<file path="src/rtl/button_gesture_decoder.sv">
// Turns debounced press/release pulses into short, long, double-click and auto-repeat gesture pulses.
// Optional auto-repeat is compiled in with `define GESTURE_REPEAT_EN.
module button_gesture_decoder #(
    parameter int LONG_TICKS   = 50_000_000,
    parameter int DCLICK_TICKS = 25_000_000,
    parameter int REPEAT_TICKS = 10_000_000,
    parameter int CW           = 27
) (
    input  logic clock,
    input  logic reset,
    input  logic pressed_pulse,
    input  logic released_pulse,
    output logic short_press,
    output logic long_press,
    output logic double_click,
    output logic repeat_pulse,
    output logic held
);

    typedef enum logic [2:0] {
        S_IDLE,
        S_HELD,
        S_LONG_HELD,
        S_WAIT_SECOND,
        S_SECOND_HELD
    } state_t;

    localparam logic [CW-1:0] LONG_LAST   = CW'(LONG_TICKS - 1);
    localparam logic [CW-1:0] DCLICK_LAST = CW'(DCLICK_TICKS - 1);

    state_t        r_state;
    logic [CW-1:0] r_cnt;
    logic          r_short;
    logic          r_long;
    logic          r_double;
    logic          r_held;

    // NOTE: all state updates use non-blocking assignments so every register sees pre-edge values.
    always_ff @(posedge clock or posedge reset) begin
        if (reset) begin
            r_state  <= S_IDLE;
            r_cnt    <= '0;
            r_short  <= 1'b0;
            r_long   <= 1'b0;
            r_double <= 1'b0;
            r_held   <= 1'b0;
        end else begin
            r_short  <= 1'b0;
            r_long   <= 1'b0;
            r_double <= 1'b0;
            case (r_state)
                S_IDLE: begin
                    if (pressed_pulse) begin
                        r_state <= S_HELD;
                        r_cnt   <= '0;
                        r_held  <= 1'b1;
                    end
                end
                S_HELD: begin
                    // A release on the terminal-count edge takes the short path.
                    if (released_pulse) begin
                        r_state <= S_WAIT_SECOND;
                        r_cnt   <= '0;
                        r_held  <= 1'b0;
                    end else if (r_cnt == LONG_LAST) begin
                        r_state <= S_LONG_HELD;
                        r_cnt   <= '0;
                        r_long  <= 1'b1;
                    end else begin
                        r_cnt <= r_cnt + 1'b1;
                    end
                end
                S_LONG_HELD: begin
                    if (released_pulse) begin
                        r_state <= S_IDLE;
                        r_held  <= 1'b0;
                    end
                end
                S_WAIT_SECOND: begin
                    // A press on the terminal-count edge still becomes a double click.
                    if (pressed_pulse) begin
                        r_state <= S_SECOND_HELD;
                        r_cnt   <= '0;
                        r_held  <= 1'b1;
                    end else if (r_cnt == DCLICK_LAST) begin
                        r_state <= S_IDLE;
                        r_cnt   <= '0;
                        r_short <= 1'b1;
                    end else begin
                        r_cnt <= r_cnt + 1'b1;
                    end
                end
                S_SECOND_HELD: begin
                    if (released_pulse) begin
                        r_state  <= S_IDLE;
                        r_held   <= 1'b0;
                        r_double <= 1'b1;
                    end
                end
                default: begin
                    r_state <= S_IDLE;
                    r_cnt   <= '0;
                    r_held  <= 1'b0;
                end
            endcase
        end
    end

`ifdef GESTURE_REPEAT_EN
    localparam logic [CW-1:0] REPEAT_LAST = CW'(REPEAT_TICKS - 1);

    logic [CW-1:0] r_rcnt;
    logic          r_repeat;

    // Repeat counter runs only while in LONG_HELD; a coincident release suppresses the pulse.
    always_ff @(posedge clock or posedge reset) begin
        if (reset) begin
            r_rcnt   <= '0;
            r_repeat <= 1'b0;
        end else begin
            r_repeat <= 1'b0;
            if (r_state == S_LONG_HELD && !released_pulse) begin
                if (r_rcnt == REPEAT_LAST) begin
                    r_rcnt   <= '0;
                    r_repeat <= 1'b1;
                end else begin
                    r_rcnt <= r_rcnt + 1'b1;
                end
            end else begin
                r_rcnt <= '0;
            end
        end
    end

    assign repeat_pulse = r_repeat;
`else
    assign repeat_pulse = 1'b0;
`endif

    assign short_press  = r_short;
    assign long_press   = r_long;
    assign double_click = r_double;
    assign held         = r_held;

endmodule
</file>
<file path="config.mk">
export PLATFORM = ihp-sg13g2
export DESIGN_NAME = button_gesture_decoder
export DESIGN_NICKNAME = d
export VERILOG_FILES = /design/src/rtl/button_gesture_decoder.sv
export SDC_FILE = /design/constraint.sdc
export NUM_CORES = 1
export LEC_CHECK = 0
export BUFFER_PORTS_ARGS = -buffer_cell sg13g2_buf_4
export CORE_MARGIN = 20
export CORE_UTILIZATION = 60
export DETAILED_ROUTE_END_ITERATION = 6
export GPL_ROUTABILITY_DRIVEN = 0
export GPL_TIMING_DRIVEN = 0
export PLACE_DENSITY = 0.93
export RECOVER_POWER = 50
export SKIP_LAST_GASP = 1
export SLEW_MARGIN = 40
export SYNTH_ARGS = -nofsm -noshare
export SYNTH_HDL_FRONTEND = slang
export SYNTH_SLANG_ARGS = --single-unit
</file>
<file path="constraint.sdc">
create_clock -name clock -period 1.78 [get_ports clock]
set_input_delay 0.267 -clock clock [delete_from_list [all_inputs] [get_ports clock]]
set_output_delay 0.267 -clock clock [all_outputs]
set_load 0.005 [all_outputs]
</file>
* Word-level counts from Yosys, hierarchy flattened *
Index checks and enable logic that the tools add are counted.

operators by class
  bitwise operators = 1
  add/sub/neg operators = 1
  $lt $le $gt $ge = 0
  $mul = 0
  equal/unequal tests = 12
  divide/modulo/power cells = 0
  reductions and logical operators = 7
  shift-type cells = 0
  multiplexer cells = 24

operators with widths
  operator                                                                 number
  27-bit two-way mux                                                       5
  27-bit case mux with 4 select lines                                      1
  27-bit by 1-bit adder with 27-bit output, second input constant          1
  27-bit by 25-bit equality test with 1-bit output, second input constant  1
  27-bit by 26-bit equality test with 1-bit output, second input constant  1
  3-bit two-way mux                                                        6
  3-bit case mux with 4 select lines                                       1
  1-bit two-way mux                                                        10
  3-bit by 2-bit equality test with 1-bit output, second input constant    2
  2-bit by 1-bit inequality test with 1-bit output, second input constant  3
  3-bit inequality test, second input constant                             2
  2-bit AND reduction                                                      2
  4-bit AND reduction                                                      1
  2-bit OR reduction                                                       2
  3-bit by 1-bit equality test with 1-bit output, second input constant    1
  3-bit equality test, second input constant                               1
  3-bit zero test                                                          1
  3-bit OR reduction                                                       1
  2-bit inequality test, second input constant                             1
  1-bit case mux with 2 select lines                                       1
  1-bit NOT                                                                1

storage, ports and cells
  bits in registers = 34
  bits in writable memories = 0
  word-level logic and storage cells = 51
  input port bits = 4
  memory bits (read-only) = 0
  output and inout port bits = 5
  memories kept = 0
  latch bits = 0

* Longest topological paths before layout *
  depth after elaboration = 4
  gate-level depth with buffers = 7
  depth with buffers taken out = 6

* Worst setup path after synthesis *
No wires, ideal clock.

  kind = register -> register
  start point = register r_cnt[2]
  end point = register r_cnt[21]
  path buffers = 1
  required time = 1.661 ns
  setup time = 0.119 ns
  clock period less this slack = 1.326 ns
  stages on the path, launching flop included = 8
  data arrival time = 1.207 ns
  setup slack = 0.454 ns
  cell sequence = dfrbpq_1 nand4_1 or2_1 or4_1 a22oi_1 buf_8 o21ai_1 a21o_1

on the way
  word-level cells in the longest chain between the ends = 4
  elaborated cells between the ends (all ways) = 8
  those cells by class = add/sub (1); eq/ne (2); mux (5)

RTL lines
  what                                                              line    text
  start, declared                                                   32      logic [CW-1:0] r_cnt;
  start signal, assigned                                            70      r_cnt <= r_cnt + 1'b1;
  start signal, assigned                                            90      r_cnt <= r_cnt + 1'b1;
  27-bit by 1-bit adder with 27-bit output (tied with other cells)  70, 90
  27-bit two-way mux, on equally long branches                      65, 85
  27-bit two-way mux, on equally long branches                      61, 81
  27-bit case mux with 4 select lines *                             51      case (r_state)

Mark *: on every way between the ends. The rest lies on a longest branch, timed or not.
A chain may end at the register's enable or synchronous reset.

* Final worst setup path *
  start point = register r_cnt[20]
  end point = register r_cnt[21]

The elaborated chain is that of the path after synthesis.

==> results.json <==
{
  "max_freq_mhz": 586,
  "synth-main-ff-cell": "dfrbpq_1",
  "cts_tree": "built",
  "drive_gt1_share_pct": 7.30,
  "hold_end": "short_press$_DFF_PP0_",
  "area_delta_synth_final_pct": 11.2,
  "worstPathRequired_ps": 1890,
  "synth.net_count": 201,
  "ios": 9,
  "cp_slowest_cell": "nand4_1",
  "skew_ps": 5.93,
  "maxSlewViolCount": 0,
  "final_nets": 233,
  "setup_tns_ps": 0,
  "worstHoldPathType": "primary input to flop",
  "startpoint_type": "flop",
  "maxCapViolations": 0,
  "dpl.hpwl_um": 4100,
  "num_vias": 1539,
  "cp-end-kind": "flop",
  "tap_cells": 0,
  "grt.total_usage_pct": 6.70,
  "antennaDiodeCount": 0,
  "swShare_pct": 25.0,
  "max-vdd-ir-drop_uv": 5130,
  "grt_use_metal4_pct": 0,
  "ant_nets": 0,
  "final_cell_mix": "34 x dfrbpq_1, 28 x nor2_1, 21 x nand2_1, 14 x buf_1",
  "wl_um": 5680,
  "worstMarginPinSlew_ps": 402,
  "fp.dieW_um": 114,
  "crit_start": "r_cnt[20]$_DFFE_PP0P_",
  "placed_cell_area_sq_um": 3450,
  "reg2reg_depth": 9,
  "initial_utilization_pct": 65.8,
  "cts.sinks": 34,
  "metal2_usage_pct": 18.7,
  "yosysWarnings": 1,
  "intPower_w": 0.00149,
  "htreeDepth": 3,
  "drc": 0,
  "grt_pass1_vias": 1522,
  "drv_fanout": 0,
  "synthesis.area_sq_um": 3290,
  "grt_busiest_layer": "Metal2",
  "post_synth_inst_count": 197,
  "grt_antenna_before_repair": 0,
  "root_buffer": "buf_4",
  "clk_latency_ps": 220,
  "fin_crit_sh_pct": 95.9,
  "power_density_nw_per_um2": 545,
  "finalCriticalPeriod_ps": 1710,
  "crit_fanout": 8,
  "post_drt_wl_per_cell_um": 24.4,
  "seqCellArea_sq_um": 1670,
  "relSlewSlack_pct": 84.0,
  "holdPathStages": 2,
  "leakage_nw": 107,
  "clock_path_buffers": 2,
  "sequentialPowerShare_pct": 58.4,
  "rows": 18,
  "clk_pin_slew_ps": 40,
  "critical_path.cell_chain": "nand3_1 > nor4_1 > nand4_1 > a22oi_1 > buf_2 > buf_8 > buf_1 > o21ai_1 > a21o_1",
  "finalHoldViolations": 0,
  "overflow": 0,
  "critPathTopFamily": "simple AND/OR/NAND/NOR gates",
  "firstDrtPassIters": 4,
  "p_sw_w": 0.000498,
  "crit_arrival_ps": 1810,
  "synth_seq_area_share_pct": 50.7,
  "final_area_sq_um": 3660,
  "yosys_register_bits": 34,
  "critical-path-max-stage-delay_ps": 260,
  "cts_hold_buf": 0,
  "critPathKind": "flop to flop",
  "core_sq_um": 5000,
  "run_status": "complete, no violations",
  "drt_first_iter_violations": 125,
  "multi_input_area_sq_um": 1520,
  "portBuffers": 7,
  "post_synth.cell_area_avg_sq_um": 16.7,
  "reg2reg_slack_ps": 70,
  "combinationalPowerShare_pct": 22.8,
  "rr_endpoint": "r_cnt[21]$_DFFE_PP0P_",
  "timing.rr.start": "r_cnt[20]$_DFFE_PP0P_",
  "power_frac_clock_pct": 18.8,
  "cts_made_buffers": 9,
  "vias_per_cell": 6.61,
  "die_area_sq_um": 13000,
  "grtUsagemetal3_pct": 9.28,
  "fin_util_pct": 73.2,
  "die_h_um": 114,
  "ctsResizeCount": 0,
  "grt_pass1_wl_um": 9380,
  "worstHoldStart": "pressed_pulse",
  "grt_max_degree": 9,
  "final_common_cell": "dfrbpq_1",
  "finalSetupViolations": 0,
  "fillers": 203,
  "ys_types": 29,
  "critPathBufInv": 3
}
[how the worst max path moves through the flow]
| stage | slack, ps | end | depth (start not counted) |
|---|---|---|---|
| final | 70 | r_cnt[21]$_DFFE_PP0P_ | 9 |
| after global placement | 300 | r_cnt[21]$_DFFE_PP0P_ | 7 |
| after floorplan | 450 | r_cnt[21]$_DFFE_PP0P_ | 7 |
| after global routing | -7 | r_cnt[21]$_DFFE_PP0P_ | 9 |
| after detailed placement | 70 | r_cnt[21]$_DFFE_PP0P_ | 8 |
| after CTS | 8 | r_cnt[21]$_DFFE_PP0P_ | 8 |
[stage by stage]
stage               std cells  total power, W  hold slack (ps)  worst slack [ps]
floorplan                 197         0.00146              280               454
global placement          204         0.00155              305               300
detailed placement        213         0.00160              258              68.5
CTS                       228         0.00198              208              7.66
global route              233         0.00209              207             -7.38
finish                    233         0.00199              216              73.2
[kinds of logic (layout without fill, tap and decap cells)]
kind of cell / Yosys count / in the layout / synth area share (%)
buf+inv: 10 / 46 / 2.81
compound gates: 20 / 20 / 6.29
xor+xnor: 21 / 21 / 9.27
other cells: 1 / 1 / 0.221
mux: 2 / 2 / 1.10
simple gates: 109 / 109 / 29.6
flops: 34 / 34 / 50.7
[worst register-to-register path: stages, from the launching register on]
cell	delay [ps]
dfrbpq_1	230
nand3_1	150
nor4_1	240
nand4_1	260
a22oi_1	140
buf_2	120
buf_8	80
buf_1	160
o21ai_1	100
a21o_1	130
[registers in the layout (all words and copies together) (netlist names)]
name          cells
long_press        1
r_state           3
short_press       1
double_click      1
r_cnt            27
held              1
[cells in the mapped netlist (all sizes together) (4+ instances only)]
library cell | n | share of area, %
xnor2 | 8 | 3.5
o21ai | 5 | 1.4
dfrbpq | 34 | 51
nand2b | 4 | 1.1
inv | 6 | 0.99
nor2 | 28 | 6.2
nand3 | 10 | 2.8
xor2 | 13 | 5.7
nor2b | 8 | 2.2
nor3 | 8 | 2.2
and2 | 9 | 2.5
nand2 | 21 | 4.6
a21oi | 7 | 1.9
buf | 4 | 1.8
a21o | 6 | 2.3
nand4 | 7 | 2.3
nor4 | 5 | 2.3
[what timing repair did]
| action | CTS | global route |
|---|---|---|
| endpoints found under the setup margin | 1 | 7 |
| pin swaps | 2 | 2 |
| setup buffers | 0 | 5 |
[per-layer routing]
metal | part of all wire [%] | routed length [um] | vias to the layer above
Metal2 | 52 | 2960 | 700
Metal1 | - | - | 763
Metal4 | 7.8 | 442 | 3
Metal5 | 0.30 | 17 | -
Metal3 | 40 | 2260 | 73
[layout make-up]
| class | instances | area share, % |
|---|---|---|
| clock buffer | 9 | 3.57 |
| multi-input combinational | 152 | 41.6 |
| buffer | 4 | 1.64 |
| timing repair buffer | 21 | 5.61 |
| clock inverter | 6 | 0.893 |
| inverter | 6 | 0.893 |
| tie | 1 | 0.199 |
| sequential | 34 | 45.6 |
[power by group through the flow]
stage	combinational (W)	sequential (W)	clock [W]
floorplan	0.000289	0.00117	0
global placement	0.000374	0.00118	0
detailed placement	0.000428	0.00118	0
CTS	0.000434	0.00116	0.000378
global route	0.000502	0.00117	0.000414
finish	0.000454	0.00116	0.000375
Power figures use the tool's default switching activity.
